==> src/rtl/axi_pkg.sv <==
// Shared AXI-Lite types and default bus widths used by the CSR endpoint.
package axi_pkg;

  localparam int unsigned ADDRESS_WIDTH = 32;
  localparam int unsigned DATA_WIDTH    = 32;
  localparam int unsigned STRB_WIDTH    = DATA_WIDTH / 8;

  typedef enum logic [1:0] {
    OKAY   = 2'd0,
    EXOKAY = 2'd1,
    SLVERR = 2'd2,
    DECERR = 2'd3
  } respCode;

  typedef enum logic {
    W_COLLECT = 1'b0,
    W_RESP    = 1'b1
  } wr_state_e;

  typedef enum logic {
    R_IDLE = 1'b0,
    R_RESP = 1'b1
  } rd_state_e;

  // Register index width; a single-register bank still needs a 1-bit index.
  function automatic int unsigned idx_width(input int unsigned n);
    return (n > 1) ? $clog2(n) : 1;
  endfunction

endpackage

==> src/rtl/axil_addr_decode.sv <==
// Byte address to register index decode for the CSR bank; low byte-lane bits are ignored.
module axil_addr_decode
  import axi_pkg::*;
#(
  parameter int unsigned              ADDRESS_WIDTH = axi_pkg::ADDRESS_WIDTH,
  parameter int unsigned              DATA_WIDTH    = axi_pkg::DATA_WIDTH,
  parameter int unsigned              NUM_REGS      = 16,
  parameter logic [ADDRESS_WIDTH-1:0] BASE_ADDR     = '0,
  localparam int unsigned             IDX_W         = idx_width(NUM_REGS)
) (
  input  logic [ADDRESS_WIDTH-1:0] addr,
  output logic                     hit_c,
  output logic [IDX_W-1:0]         idx_c
);

  localparam int unsigned OFF_W = $clog2(DATA_WIDTH / 8);

  logic [ADDRESS_WIDTH-1:0] offset;
  logic [ADDRESS_WIDTH-1:0] word;

  // Word offset from the bank base; anything below the base wraps and is rejected by the compare.
  always_comb begin
    offset = addr - BASE_ADDR;
    word   = offset >> OFF_W;
    hit_c  = (addr >= BASE_ADDR) && (word < ADDRESS_WIDTH'(NUM_REGS));
    idx_c  = IDX_W'(word);
  end

endmodule

==> src/rtl/axil_reg_slave.sv <==
// AXI-Lite CSR register bank with independent AW/W capture, per-register read-only mask
// and one-cycle write strobes exported to user logic.
module axil_reg_slave
  import axi_pkg::*;
#(
  parameter int unsigned              ADDRESS_WIDTH = axi_pkg::ADDRESS_WIDTH,
  parameter int unsigned              DATA_WIDTH    = axi_pkg::DATA_WIDTH,
  parameter int unsigned              NUM_REGS      = 16,
  parameter logic [ADDRESS_WIDTH-1:0] BASE_ADDR     = '0,
  parameter logic [NUM_REGS-1:0]      RO_MASK       = '0,
  localparam int unsigned             STRB_WIDTH    = DATA_WIDTH / 8,
  localparam int unsigned             IDX_W         = idx_width(NUM_REGS)
) (
  input  logic                           clk,
  input  logic                           ARESET,
  input  logic                           AWVALID,
  output logic                           AWREADY,
  input  logic [ADDRESS_WIDTH-1:0]       AWADDR,
  input  logic                           WVALID,
  output logic                           WREADY,
  input  logic [DATA_WIDTH-1:0]          WDATA,
  input  logic [STRB_WIDTH-1:0]          WSTRB,
  output logic                           BVALID,
  input  logic                           BREADY,
  output respCode                        BRESP,
  input  logic                           ARVALID,
  output logic                           ARREADY,
  input  logic [ADDRESS_WIDTH-1:0]       ARADDR,
  output logic                           RVALID,
  input  logic                           RREADY,
  output logic [DATA_WIDTH-1:0]          RDATA,
  output respCode                        RRESP,
  output logic [NUM_REGS*DATA_WIDTH-1:0] reg_q,
  output logic [NUM_REGS-1:0]            wr_pulse
);

  logic [DATA_WIDTH-1:0] regs_q [NUM_REGS];
  logic [DATA_WIDTH-1:0] regs_d [NUM_REGS];

  wr_state_e             wr_state_q, wr_state_d;
  logic                  aw_held_q, aw_held_d;
  logic                  w_held_q, w_held_d;
  logic                  aw_hit_q, aw_hit_d;
  logic [IDX_W-1:0]      aw_idx_q, aw_idx_d;
  logic [DATA_WIDTH-1:0] w_data_q, w_data_d;
  logic [STRB_WIDTH-1:0] w_strb_q, w_strb_d;
  logic                  awready_d, wready_d, bvalid_d;
  respCode               bresp_d;
  logic [NUM_REGS-1:0]   wr_pulse_d;

  rd_state_e             rd_state_q, rd_state_d;
  logic                  arready_d, rvalid_d;
  logic [DATA_WIDTH-1:0] rdata_d;
  respCode               rresp_d;

  logic                  aw_hit_c, ar_hit_c;
  logic [IDX_W-1:0]      aw_idx_c, ar_idx_c;
  logic                  aw_hs_c, w_hs_c, ar_hs_c;

  axil_addr_decode #(
    .ADDRESS_WIDTH (ADDRESS_WIDTH),
    .DATA_WIDTH    (DATA_WIDTH),
    .NUM_REGS      (NUM_REGS),
    .BASE_ADDR     (BASE_ADDR)
  ) u_aw_decode (
    .addr  (AWADDR),
    .hit_c (aw_hit_c),
    .idx_c (aw_idx_c)
  );

  axil_addr_decode #(
    .ADDRESS_WIDTH (ADDRESS_WIDTH),
    .DATA_WIDTH    (DATA_WIDTH),
    .NUM_REGS      (NUM_REGS),
    .BASE_ADDR     (BASE_ADDR)
  ) u_ar_decode (
    .addr  (ARADDR),
    .hit_c (ar_hit_c),
    .idx_c (ar_idx_c)
  );

  assign aw_hs_c = AWVALID && AWREADY;
  assign w_hs_c  = WVALID && WREADY;
  assign ar_hs_c = ARVALID && ARREADY;

  for (genvar i = 0; i < NUM_REGS; i++) begin : g_export
    assign reg_q[i*DATA_WIDTH +: DATA_WIDTH] = regs_q[i];
  end

  // Write path: collect AW and W independently, commit once both are held.
  always_comb begin
    wr_state_d = wr_state_q;
    aw_held_d  = aw_held_q;
    w_held_d   = w_held_q;
    aw_hit_d   = aw_hit_q;
    aw_idx_d   = aw_idx_q;
    w_data_d   = w_data_q;
    w_strb_d   = w_strb_q;
    bvalid_d   = BVALID;
    bresp_d    = BRESP;
    wr_pulse_d = '0;
    regs_d     = regs_q;

    unique case (wr_state_q)
      W_COLLECT: begin
        if (aw_hs_c) begin
          aw_held_d = 1'b1;
          aw_hit_d  = aw_hit_c;
          aw_idx_d  = aw_idx_c;
        end
        if (w_hs_c) begin
          w_held_d = 1'b1;
          w_data_d = WDATA;
          w_strb_d = WSTRB;
        end
        if (aw_held_q && w_held_q) begin
          aw_held_d  = 1'b0;
          w_held_d   = 1'b0;
          bvalid_d   = 1'b1;
          wr_state_d = W_RESP;
          if (!aw_hit_q) begin
            bresp_d = DECERR;
          end else if (RO_MASK[aw_idx_q]) begin
            bresp_d = SLVERR;
          end else begin
            bresp_d              = OKAY;
            wr_pulse_d[aw_idx_q] = 1'b1;
            for (int k = 0; k < STRB_WIDTH; k++) begin
              if (w_strb_q[k]) begin
                regs_d[aw_idx_q][k*8 +: 8] = w_data_q[k*8 +: 8];
              end
            end
          end
        end
      end
      W_RESP: begin
        if (BREADY) begin
          bvalid_d   = 1'b0;
          wr_state_d = W_COLLECT;
        end
      end
      default: wr_state_d = W_COLLECT;
    endcase

    awready_d = (wr_state_d == W_COLLECT) && !aw_held_d;
    wready_d  = (wr_state_d == W_COLLECT) && !w_held_d;
  end

  always_ff @(posedge clk) begin
    if (ARESET) begin
      wr_state_q <= W_COLLECT;
      aw_held_q  <= 1'b0;
      w_held_q   <= 1'b0;
      aw_hit_q   <= 1'b0;
      aw_idx_q   <= '0;
      w_data_q   <= '0;
      w_strb_q   <= '0;
      AWREADY    <= 1'b0;
      WREADY     <= 1'b0;
      BVALID     <= 1'b0;
      BRESP      <= OKAY;
      wr_pulse   <= '0;
      for (int i = 0; i < NUM_REGS; i++) begin
        regs_q[i] <= '0;
      end
    end else begin
      wr_state_q <= wr_state_d;
      aw_held_q  <= aw_held_d;
      w_held_q   <= w_held_d;
      aw_hit_q   <= aw_hit_d;
      aw_idx_q   <= aw_idx_d;
      w_data_q   <= w_data_d;
      w_strb_q   <= w_strb_d;
      AWREADY    <= awready_d;
      WREADY     <= wready_d;
      BVALID     <= bvalid_d;
      BRESP      <= bresp_d;
      wr_pulse   <= wr_pulse_d;
      regs_q     <= regs_d;
    end
  end

  // Read path: sample the bank at the AR handshake, so a same-edge commit is not visible yet.
  always_comb begin
    rd_state_d = rd_state_q;
    rvalid_d   = RVALID;
    rdata_d    = RDATA;
    rresp_d    = RRESP;

    unique case (rd_state_q)
      R_IDLE: begin
        if (ar_hs_c) begin
          rvalid_d   = 1'b1;
          rd_state_d = R_RESP;
          if (ar_hit_c) begin
            rdata_d = regs_q[ar_idx_c];
            rresp_d = OKAY;
          end else begin
            rdata_d = '0;
            rresp_d = DECERR;
          end
        end
      end
      R_RESP: begin
        if (RREADY) begin
          rvalid_d   = 1'b0;
          rd_state_d = R_IDLE;
        end
      end
      default: rd_state_d = R_IDLE;
    endcase

    arready_d = (rd_state_d == R_IDLE);
  end

  always_ff @(posedge clk) begin
    if (ARESET) begin
      rd_state_q <= R_IDLE;
      ARREADY    <= 1'b0;
      RVALID     <= 1'b0;
      RDATA      <= '0;
      RRESP      <= OKAY;
    end else begin
      rd_state_q <= rd_state_d;
      ARREADY    <= arready_d;
      RVALID     <= rvalid_d;
      RDATA      <= rdata_d;
      RRESP      <= rresp_d;
    end
  end

endmodule

==> config.mk <==
export PLATFORM = ihp-sg13g2
export DESIGN_NAME = axil_reg_slave
export DESIGN_NICKNAME = d
export VERILOG_FILES = /design/src/rtl/axi_pkg.sv /design/src/rtl/axil_addr_decode.sv /design/src/rtl/axil_reg_slave.sv
export SDC_FILE = /design/constraint.sdc
export NUM_CORES = 1
export LEC_CHECK = 0
export BUFFER_PORTS_ARGS = -buffer_cell sg13g2_buf_4
export CAP_MARGIN = 20
export CORE_ASPECT_RATIO = 1.1
export CORE_UTILIZATION = 50
export CTS_CLUSTER_SIZE = 6
export DETAILED_ROUTE_END_ITERATION = 10
export GPL_TIMING_DRIVEN = 0
export PLACE_DENSITY = 0.74
export SYNTH_ARGS = -nofsm -noshare
export SYNTH_HDL_FRONTEND = slang
export SYNTH_SLANG_ARGS = --single-unit
==> constraint.sdc <==
create_clock -name clk -period 3.17 [get_ports clk]
set_input_delay 0.4755 -clock clk [delete_from_list [all_inputs] [get_ports clk]]
set_output_delay 0.4755 -clock clk [all_outputs]
set_load 0.01 [all_outputs]
==> metrics.md, run 1 <==
| Metric | Value |
|---|---|
| Outcome | `finished with violations` |
| Violated checks | `max-fanout violations` |
| Buf/Inv on CP | `6` |
| Die X | `~370 um` |
| Int Pwr | `roughly 17 mW` |
| Static Leakage | `2960 nW` |
| Wl on Metal2 | `105 mm` |
| Initial core utilization | `0.504` |
| Critical path cell sequence | `buf_4 -> buf_1 -> buf_2 -> buf_1 -> buf_4 -> buf_1 -> mux4_1 -> a221oi_1` |
| Synth-to-Final Area Change | `37.6%` |
| Tap Cells | `0` |
| Total GRT Usage | `0.212` |
| PostCTS Resize Cnt | `0` |
| Comb pwr share | `0.053` |
| # hold bufs at CTS | `0` |
| H-tree depth | `4` |
| Longest Clk Path Bufs | `3` |
| DR pass1 iterations | `5` |
| Seq cells post-synth | `slightly above 600` |
| WHS | `between 300 and 400 ps` |
| Worst EP required | `about 3400 ps` |
| Switching portion of total power | `0.173` |
| I/O Buffers | `around 670` |
| CTS tree | `built` |
| GPL Wtd Cong | `approximately 0.6` |
| DR top layer | `Metal5` |
| Number of antenna violations at the first check in global routing | `1` |
| Setup repair after global routing missed its margin | `no` |
| Inserted Clock Buffers | `roughly 120` |
| First-pass GRT wire length | `between 300 and 400 mm` |
| Clock Power Share | `0.427` |
| # clock sinks | `a little over 600` |
| Number of global-route vias before repair | `33700` |
| Net Sw Power | `around 3.5 mW` |
| Remaining Overflow, GRT | `0` |
| Synth Cell Area | `about 0.061 sq mm` |
| Worst path top cell family by delay | `buffers and inverters` |
| Fin crit period | `between 2000 and 3000 ps` |
| Max-slew headroom | `0.747` |
| ANT nets after route | `0` |
| Clock-pin slew on the worst setup and hold paths | `about 20 ps` |
| Flop pwr share | `0.520` |
| Final Hold Viols | `0` |
| Via-to-Cell Ratio | `slightly below 7` |
| Post-Route WL | `248 mm` |
| Startpoint types | `input port` |
| Placeable Area | `approximately 0.12 sq mm` |
| Largest net degree at the start of global routing | `17` |
| Most used cell, CP | `buf_1` |
| Hold Crit Class | `input port to flop` |
| Drt drc | `0` |
| CP max-delay cell | `buf_1` |
| DP Area | `just under 0.08 sq mm` |
| Ant. Diodes | `0` |
| Setup bufs post-CTS | `0` |
| Max-slew violations | `0` |
| Cell Rows | `96` |
| Worst Path Max Fanout | `8` |
| Crit path DAT | `3030 ps` |
| Critical Path Max Stage Delay | `roughly 510 ps` |
| Distinct cells, synth | `36` |
| Yosys warning total | `1` |
| Pwr/cell area | `roughly 240 mW/mm^2` |
| Iteration-0 DRC Markers | `~4400` |
| Die Y-Extent | `between 300 and 400 um` |
| TNS Setup | `0 ps` |
| Root buffer cell | `buf_16` |
| Max_cap viols | `0` |
| Skew final | `around 9.1 ps` |
| WL per Instance | `about 46 um` |
| Max rail drop VDD | `0.00816 V` |
| Via count | `37000` |
| Final instance area | `approximately 0.083 sq mm` |
| Post-Synthesis Cells | `approximately 3600` |
| Metal3 wire length | `about 110 mm` |
| Primary FF master, synth | `dfrbpq_1` |
| Kind of critical path | `input port to flop` |
| Ratio of cells with drive above 1 in the final layout | `0.219` |
| Max-fanout violation count | `1` |
| Worst Setup End Kind | `flop` |
| Crit share post-route | `0.891` |
| WL Metal4 | `around 31 mm` |
| Fmax | `approximately 0.35 GHz` |
| Worst Max-Slew Pin Slew | `633 ps` |
| Worst-skew pair later-pin latency | `about 350 ps` |
| DP HPWL | `approximately 210 mm` |
| Sequential element share of the synthesized area | `0.495` |
| I/O pins | `~680` |
| Final #Nets | `approximately 5500` |
| Syn Area/Cell | `approximately 17 sq um` |
| Die area | `~0.15 sq mm` |
| Finish-stage setup viols | `0` |
==> worst reg2reg max path, delay by kind of cell, from the launching register on <==
kind	cells	stage delay, ps
compound gates	1	100
simple gates	3	520
flops	1	240
buf+inv	7	1380
==> routing by layer <==
metal / GRT usage / vias up
Metal5: 0.00256 / -
Metal4: 0.0490 / 178
Metal3: 0.339 / 2863
Metal2: 0.473 / 17700
Metal1: - / 16200
==> final cells by class <==
| type | count | area [sq um] |
|---|---|---|
| buffer | 479 | 5720 |
| sequential | 612 | 30000 |
| fill | 5707 | 36900 |
| timing repair buffer | 1051 | 12500 |
| multi-input combinational | 2462 | 24800 |
| clock buffer | 129 | 5850 |
| tie | 612 | 4440 |
| inverter | 10 | 56.2 |
==> final timing paths <==
path | slack (ps) | from | to | cells past startpoint
worst max-delay path | 350 | ARADDR[4] | RDATA[24] | 8
worst min-delay path | 300 | WDATA[4] | w_data_q[4] | 3
worst max register to register | 800 | aw_held_q | reg_q[176] | 11
worst min register to register | 320 | w_strb_q[3] | w_strb_q[3] | 2
==> flip-flops by register name, summed over array words and instances, names as in the netlist, 4 cells and up <==
signal,cells
wr_pulse,16
aw_idx_q,4
w_data_q,32
w_strb_q,4
RDATA,32
reg_q,512
==> cells in the final DEF, fill, tap and decap left out, types with 5 or more instances in the layout <==
cell type / instances
nor2b_1: 37
tiehi: 612
a21oi_1: 583
mux2_1: 128
nor2b_2: 6
and4_1: 32
nand2_2: 26
buf_2: 177
nor3_1: 7
buf_8: 57
nand3_1: 453
nor4_2: 8
a221oi_1: 32
nand2_1: 195
buf_1: 540
and2_1: 5
nand4_1: 7
buf_4: 745
nand2b_1: 199
mux4_1: 32
buf_16: 140
nor2_1: 32
a21oi_2: 6
o21ai_1: 580
inv_1: 9
nor4_1: 12
a22oi_1: 64
dfrbpq_1: 612
==> stage by stage <==
step	power (mW)	util	instances	worst slack [ps]
6_report	20.2	0.693	5355	345
5_1_grt	20.5	0.693	5355	383
4_1_cts	20.1	0.693	5355	476
3_5_place_dp	11.6	0.644	5226	69.8
3_3_place_gp	11.5	0.621	4841	1210
2_1_floorplan	11.1	-	4175	1750
==> power by group through the flow <==
stage | combinational (mW) | sequential (mW) | clock [mW]
4_1_cts | 1.02 | 10.5 | 8.55
5_1_grt | 1.12 | 10.5 | 8.84
3_3_place_gp | 0.899 | 10.6 | 0
6_report | 1.08 | 10.5 | 8.64
2_1_floorplan | 0.528 | 10.6 | 0
3_5_place_dp | 1.02 | 10.6 | 0
==> Yosys cell counts, types with 26 or more instances <==
library cell    n  share of area
dfrbpq_1      612           0.50
a21oi_1       583          0.087
o21ai_1       580          0.087
nand3_1       453          0.068
nand2b_1      199          0.030
nand2_1       195          0.023
buf_2         177          0.027
buf_1         155          0.019
mux2_1        128          0.038
buf_4          79          0.019
a22oi_1        64          0.011
buf_8          57          0.022
nor2b_1        37         0.0055
a221oi_1       32         0.0077
and4_1         32         0.0077
mux4_1         32          0.020
nor2_1         32         0.0038
nand2_2        26         0.0047
==> kinds of logic after synthesis <==
logic type / Yosys count / share of synthesized area
AO/OA/AOI/OAI: 1265 / 0.195
buffers and inverters: 489 / 0.0954
multiplexers: 160 / 0.0585
flip-flops: 612 / 0.495
AND/OR/NAND/NOR: 1037 / 0.156
other: 1 / 0.000120
Power figures use the tool's default switching activity.
==> run 2: changes to the inputs <==
--- a/config.mk
+++ b/config.mk
@@ -9,6 +9,7 @@
 export CAP_MARGIN = 20
 export CORE_ASPECT_RATIO = 1.1
 export CORE_UTILIZATION = 50
+export CTS_BUF_LIST = sg13g2_buf_4
 export CTS_CLUSTER_SIZE = 6
 export DETAILED_ROUTE_END_ITERATION = 10
 export GPL_TIMING_DRIVEN = 0
==> run 2 against run 1 <==
Net effect:
- clock skew rose by 21 ps
- critical path type unchanged
- the run still ends with max-fanout violations unresolved
- sequential share of layout area up 1.7 points
- sequential power about the same
- fmax is 7.9% higher
- clock-buffer cell count did not move
==> metrics.md, run 2 (same netlist as run 1, synthesis figures left out) <==
| Metric | Value |
|---|---|
| Number of antenna violations at the first check in global routing | `1 (unchanged)` |
| Worst EP required | `3600 ps (was 3380 ps)` |
| Initial core utilization | `0.504 (unchanged)` |
| I/O pins | `676 (unchanged)` |
| Worst hold path depth | `3 (unchanged)` |
| Clock-pin slew on the worst setup and hold paths | `50 ps (was 20 ps)` |
| Max-slew violations | `0 (unchanged)` |
| Die X | `367 um (unchanged)` |
| Setup repair after global routing missed its margin | `no (unchanged)` |
| Final Hold Viols | `0 (unchanged)` |
| FILL cells | `6126 (was 5707)` |
| Post-Route WL | `247 mm (was 248 mm)` |
| Total power | `15.1 mW (was 20.2 mW)` |
| Hold Crit Class | `input port to flop (unchanged)` |
| Dpl cells | `5226 (unchanged)` |
| Worst Max-Slew Pin Slew | `638 ps (was 633 ps)` |
| CTS tree | `built (unchanged)` |
| WL Metal4 | `31.4 mm (was 31.2 mm)` |
| Global-route track usage on Metal4 | `0.0487 (was 0.0490)` |
| Outcome | `finished with violations (unchanged)` |
| Synth-to-Final Area Change | `31.5% (was 37.6%)` |
| Via-to-Cell Ratio | `6.79 (was 6.91)` |
| I/O Buffers | `666 (unchanged)` |
| Max-fanout violation count | `1 (unchanged)` |
| Total GRT Usage | `0.211 (was 0.212)` |
| Wl on Metal2 | `103 mm (was 105 mm)` |
| Longest Clk Path Bufs | `3 (unchanged)` |
| Max reg flops | `512 (unchanged)` |
| H-tree depth | `4 (unchanged)` |
| Grt Metal2 use | `0.465 (was 0.473)` |
| Largest net degree at the start of global routing | `17 (unchanged)` |
| Iteration-0 DRC Markers | `4207 (was 4439)` |
| Fmax | `0.382 GHz (was 0.354 GHz)` |
| # clock sinks | `612 (unchanged)` |
| First-pass GRT wire length | `326 mm (was 328 mm)` |
| Commonest non-fill, non-tap cell in the layout | `buf_4 (unchanged)` |
| Fin crit period | `2620 ps (was 2820 ps)` |
| Max rail drop VDD | `0.00683 V (was 0.00816 V)` |
| Pwr/cell area | `190 mW/mm^2 (was 243 mW/mm^2)` |
| Tap Cells | `0 (unchanged)` |
| Multi-input combinational cell area | `0.0248 sq mm (unchanged)` |
| Layout Cells excl Fill | `5407 (was 5355)` |
| Seq. cell area | `0.0300 sq mm (unchanged)` |
| GPL Wtd Cong | `0.610 (unchanged)` |
| Worst-skew pair later-pin latency | `580 ps (was 350 ps)` |
| Placeable Area | `0.120 sq mm (unchanged)` |
| GR peak layer | `Metal2 (unchanged)` |
| Ant. Diodes | `0 (unchanged)` |
| DP HPWL | `210 mm (unchanged)` |
| Final #Nets | `5466 (was 5454)` |
| Crit share post-route | `0.826 (was 0.891)` |
| Worst reg2reg path depth | `11 (unchanged)` |
| Number of global-route vias before repair | `33600 (was 33700)` |
| Remaining Overflow, GRT | `0 (unchanged)` |
| PnR worst setup slack | `552 ps (was 345 ps)` |
| ANT nets after route | `0 (unchanged)` |
| Die area | `0.147 sq mm (unchanged)` |
| First element of the critical path | `ARADDR[4] (unchanged)` |
| Root buffer cell | `buf_4 (was buf_16)` |
| PostCTS Resize Cnt | `0 (unchanged)` |
| Max-slew headroom | `0.745 (was 0.747)` |
| Via count | `36700 (was 37000)` |
| Die Y-Extent | `400 um (unchanged)` |
| Kind of critical path | `input port to flop (unchanged)` |
| WL per Instance | `45.6 um (was 46.3 um)` |
| Violated checks | `max-fanout violations (unchanged)` |
| Crit path DAT | `3050 ps (was 3030 ps)` |
| Worst Setup End Kind | `flop (unchanged)` |
| Static Leakage | `3030 nW (was 2960 nW)` |
| Drt drc | `0 (unchanged)` |
| Skew final | `29.6 ps (was 9.07 ps)` |
| HP Start | `AWADDR[3] (was WDATA[4])` |
| Max_cap viols | `0 (unchanged)` |
| Post-Place Setup Slack | `69.8 ps (unchanged)` |
| Ratio of cells with drive above 1 in the final layout | `0.217 (was 0.219)` |
| Cell Rows | `96 (unchanged)` |
| Most frequent cells in the layout | `buf_4, dfrbpq_1, tiehi, a21oi_1, o21ai_1 (unchanged)` |
| Inserted Clock Buffers | `129 (was 119)` |
| TNS Setup | `0 ps (unchanged)` |
| Metal3 wire length | `110 mm (was 109 mm)` |
| Grt Metal3 use | `0.341 (was 0.339)` |
| Finish-stage setup viols | `0 (unchanged)` |
| R2R Path Start | `aw_held_q (unchanged)` |
| DR pass1 iterations | `5 (unchanged)` |
| WHS | `86.4 ps (was 301 ps)` |
| Worst Path Max Fanout | `8 (unchanged)` |
| Startpoint types | `input port (unchanged)` |
-- run 2: layer usage --
| metal | up-vias | part of all wire |
|---|---|---|
| Metal5 | - | 0.0081 |
| Metal4 | 159 | 0.13 |
| Metal3 | 2740 | 0.44 |
| Metal2 | 17600 | 0.42 |
| Metal1 | 16300 | - |
-- run 2: critical path, stage by stage --
cell      delay, ps
buf_4            90
buf_1           340
buf_2           240
buf_1           450
buf_4           290
buf_1           520
mux4_1          450
a221oi_1        170
-- run 2: what timing repair did --
action / in CTS / in global routing
hold buffers: 0 / 2
setup buffers: 0 / 0
endpoints found under the hold margin: 0 / 2
-- run 2: cell type report --
cell class	count	share of cell area
Clock inverter	50	0.00349
Timing Repair Buffer	1053	0.157
Sequential cell	612	0.377
Tie cell	612	0.0558
Multi-Input combinational cell	2462	0.311
Clock buffer	129	0.0235
Inverter	10	0.000706
Buffer	479	0.0718
-- run 2: power by group --
part / switching (mW) / internal [mW] / total, mW
Combinational: 0.741 / 0.330 / 1.07
Clock: 2.05 / 1.54 / 3.59
Sequential: 0.00900 / 10.4 / 10.5
Total: 2.80 / 12.3 / 15.1
-- run 2: path summary, 6_finish.rpt --
check	slack, ps	end
worst max-delay path	550	RDATA[27]
worst min-delay path	90	aw_idx_q[1]
worst max register to register	820	reg_q[176]
worst min register to register	320	w_strb_q[3]
-- run 2: stage by stage --
step / util / instance area [sq um]
6_report: 0.663 / 79600
5_1_grt: 0.663 / 79600
4_1_cts: 0.662 / 79600
3_5_place_dp: 0.644 / 77400
3_3_place_gp: 0.621 / 74600
2_1_floorplan: - / 65000
==> run 3: changes to the inputs <==
==> constraint.sdc (replaced) <==
create_clock -name clk -period 2.7 [get_ports clk]
set_input_delay 0.405 -clock clk [delete_from_list [all_inputs] [get_ports clk]]
set_output_delay 0.405 -clock clk [all_outputs]
set_load 0.01 [all_outputs]
==> run 3 against run 2 <==
Net effect:
- the flow still finishes with violations (max-fanout violations)
- routed wire length grew 0.30%
- flip-flop and latch count unchanged
- sequential share of layout area down 0.28 points
- register-to-register slack got worse by 460 ps
- worst hold slack worse by 15 ps
- core utilization is 0.49 points higher
- via count up 0.55%
- die area unchanged
- setup slack worse by 370 ps
- global-route usage about the same
- cell area up 0.74%
- clock-buffer cell count did not move
- critical endpoint unchanged
- largest power group unchanged
==> metrics.md, run 3 (same netlist as run 1, synthesis figures left out) <==
| Metric | Value |
|---|---|
| Static Leakage | `3010 nW (was 3030 nW)` |
| Max-slew headroom | `0.744 (was 0.745)` |
| Die area | `0.147 sq mm (unchanged)` |
| Setup repair after global routing missed its margin | `no (unchanged)` |
| Max reg flops | `512 (unchanged)` |
| Buf/Inv on CP | `6 (unchanged)` |
| GPL Wtd Cong | `0.610 (unchanged)` |
| Pwr/cell area | `222 mW/mm^2 (was 190 mW/mm^2)` |
| Remaining Overflow, GRT | `0 (unchanged)` |
| Inserted Clock Buffers | `129 (unchanged)` |
| Hold Crit Class | `input port to flop (unchanged)` |
| Crit share post-route | `0.934` |
| Final Hold Viols | `0 (unchanged)` |
| Largest net degree at the start of global routing | `17 (unchanged)` |
| DP HPWL | `210 mm (unchanged)` |
| Final instance area | `0.0802 sq mm (was 0.0796 sq mm)` |
| Worst Path Max Fanout | `8 (unchanged)` |
| Synth-to-Final Area Change | `32.5% (was 31.5%)` |
| HP Start | `WDATA[12] (was AWADDR[3])` |
| Reg-to-reg slack, setup | `360 ps (was 820 ps)` |
| Startpoint types | `input port (unchanged)` |
| Fmax | `just under 0.4 GHz` |
| Violated checks | `max-fanout violations (unchanged)` |
| Most used cell, CP | `buf_1 (unchanged)` |
| Max-slew violations | `0 (unchanged)` |
| R2R Path Start | `aw_held_q (unchanged)` |
| Iteration-0 DRC Markers | `4347 (was 4207)` |
| Metal3 wire length | `110 mm (about the same)` |
| Via count | `36900 (was 36700)` |
| Switching portion of total power | `0.186 (was 0.185)` |
| Kind of critical path | `input port to flop (unchanged)` |
| Critical Path Max Stage Delay | `520 ps (about the same)` |
| Ratio of cells with drive above 1 in the final layout | `0.216 (was 0.217)` |
| Initial core utilization | `0.504 (unchanged)` |
| Worst Max-Slew Pin Slew | `641 ps (was 638 ps)` |
| Die Y-Extent | `400 um (unchanged)` |
| Final Util | `0.667 (was 0.663)` |
| Int Pwr | `14.5 mW (was 12.3 mW)` |
| CP max-delay cell | `buf_1 (unchanged)` |
| WL Metal4 | `31.8 mm (was 31.4 mm)` |
| Finish-stage setup viols | `0 (unchanged)` |
| Flop pwr share | `0.690 (was 0.691)` |
| WL per Instance | `45.4 um (was 45.6 um)` |
| Placeable Area | `0.120 sq mm (unchanged)` |
| Die X | `367 um (unchanged)` |
| I/O pins | `676 (unchanged)` |
| Ant. Diodes | `0 (unchanged)` |
| Via-to-Cell Ratio | `6.79 (about the same)` |
| Comb pwr share | `0.073 (was 0.071)` |
| Max_cap viols | `0 (unchanged)` |
| I/O Buffers | `666 (unchanged)` |
| ANT nets after route | `0 (unchanged)` |
| Worst reg2reg path depth | `11 (unchanged)` |
| Number of antenna violations at the first check in global routing | `1 (unchanged)` |
| Crit path DAT | `2950 ps (was 3050 ps)` |
| CTS tree | `built (unchanged)` |
| Critical path cell sequence | `buf_4 -> buf_1 -> buf_2 -> buf_1 -> buf_4 -> buf_1 -> mux4_1 -> a221oi_1 (unchanged)` |
| Fin crit period | `about 2500 ps` |
| Hold EP | `w_data_q[12] (was aw_idx_q[1])` |
| Max-fanout violation count | `1 (unchanged)` |
| Skew final | `28.3 ps (was 29.6 ps)` |
| Post-Route WL | `247 mm (about the same)` |
| Root buffer cell | `buf_4 (unchanged)` |
| Reg-to-reg endpoint | `reg_q[176] (unchanged)` |
| Worst hold path depth | `3 (unchanged)` |
| DP Area | `0.0774 sq mm (unchanged)` |
| Commonest non-fill, non-tap cell in the layout | `buf_4 (unchanged)` |
| Worst-skew pair later-pin latency | `570 ps (was 580 ps)` |
| Net Sw Power | `3.31 mW (was 2.80 mW)` |
| Clock-pin slew on the worst setup and hold paths | `50 ps (about the same)` |
| Outcome | `finished with violations (unchanged)` |
| Number of global-route vias before repair | `33700 (was 33600)` |
| Worst EP required | `3130 ps (was 3600 ps)` |
| Worst Setup End Kind | `flop (unchanged)` |
| Total GRT Usage | `0.211 (about the same)` |
| Worst path top cell family by delay | `buffers and inverters (unchanged)` |
| Longest Clk Path Bufs | `3 (unchanged)` |
| Setup bufs post-CTS | `0 (unchanged)` |
| DR pass1 iterations | `5 (unchanged)` |
| Tap Cells | `0 (unchanged)` |
| Drt drc | `0 (unchanged)` |
| Clock Power Share | `0.238 (about the same)` |
| Max rail drop VDD | `0.00791 V (was 0.00683 V)` |
| Most frequent cells in the layout | `buf_4, dfrbpq_1, tiehi, a21oi_1, o21ai_1 (unchanged)` |
| Wl on Metal2 | `104 mm (was 103 mm)` |
| # clock sinks | `612 (unchanged)` |
| First-pass GRT wire length | `327 mm (was 326 mm)` |
| H-tree depth | `4 (unchanged)` |
| Total power | `17.8 mW (was 15.1 mW)` |
| Final #Nets | `5502 (was 5466)` |
| Cell Rows | `96 (unchanged)` |
==> run 3: cell count changes in the layout (fill, tap and decap cells not counted) <==
| cell | delta |
|---|---|
| dlygate4sd3_1 | +36 |
==> run 3: worst max-delay path by stage <==
stage | start | end | slack [ps] | depth (start not counted)
5_1_grt | aw_held_q | reg_q[176] | 230 | 11
2_1_floorplan | ARADDR[2] | RDATA[10] | 1350 | 6
3_3_place_gp | ARVALID | RRESP[0] | 810 | 6
3_5_place_dp | ARADDR[2] | RDATA[7] | -330 | 9
6_report | ARADDR[4] | RDATA[27] | 180 | 8
4_1_cts | ARADDR[2] | RDATA[11] | 270 | 9
==> run 3: routing by layer <==
layer	global-route usage	up-vias	share of wire
Metal5	0.00239	-	0.0067
Metal4	0.0489	139	0.13
Metal3	0.341	2762	0.45
Metal2	0.466	17700	0.42
Metal1	-	16300	-
==> run 3: cell type report <==
type                       count  area, sq um
fill                        6064        40000
multi-input combinational   2462        24800
inverter                      10         56.2
buffer                       479         5720
clock buffer                 129         1870
timing repair buffer        1089        13100
sequential                   612        30000
clock inverter                50          278
tie                          612         4440
==> run 3: worst register-to-register path: stages (launching register included) <==
cell,delay (ps)
dfrbpq_1,250
nand3b_1,150
buf_8,110
buf_1,210
nor3_2,180
buf_4,170
buf_16,80
buf_1,350
buf_8,190
buf_1,240
nand3_1,160
a21oi_1,110
==> run 3: stage by stage <==
step | setup TNS, ps | setup slack (ps) | cells | hold slack (ps)
after floorplan | 0 | 1350 | 4175 | 264
after global placement | 0 | 806 | 4841 | 300
after detailed placement | -8820 | -330 | 5226 | 306
after CTS | 0 | 267 | 5425 | 0.218
after global routing | 0 | 227 | 5443 | 7.72
final | 0 | 179 | 5443 | 71.1
==> run 3: timing repair <==
action	4_1_cts	5_1_grt
hold buffers	20	18
hold endpoints to repair	20	18
resized for setup	0	0
==> run 3: power groups by stage <==
stage / combinational, mW / clock (mW) / sequential [mW]
global placement: 1.06 / 0 / 12.4
detailed placement: 1.19 / 0 / 12.4
CTS: 1.22 / 4.09 / 12.3
finish: 1.30 / 4.23 / 12.3
floorplan: 0.619 / 0 / 12.4
global route: 1.35 / 4.45 / 12.3
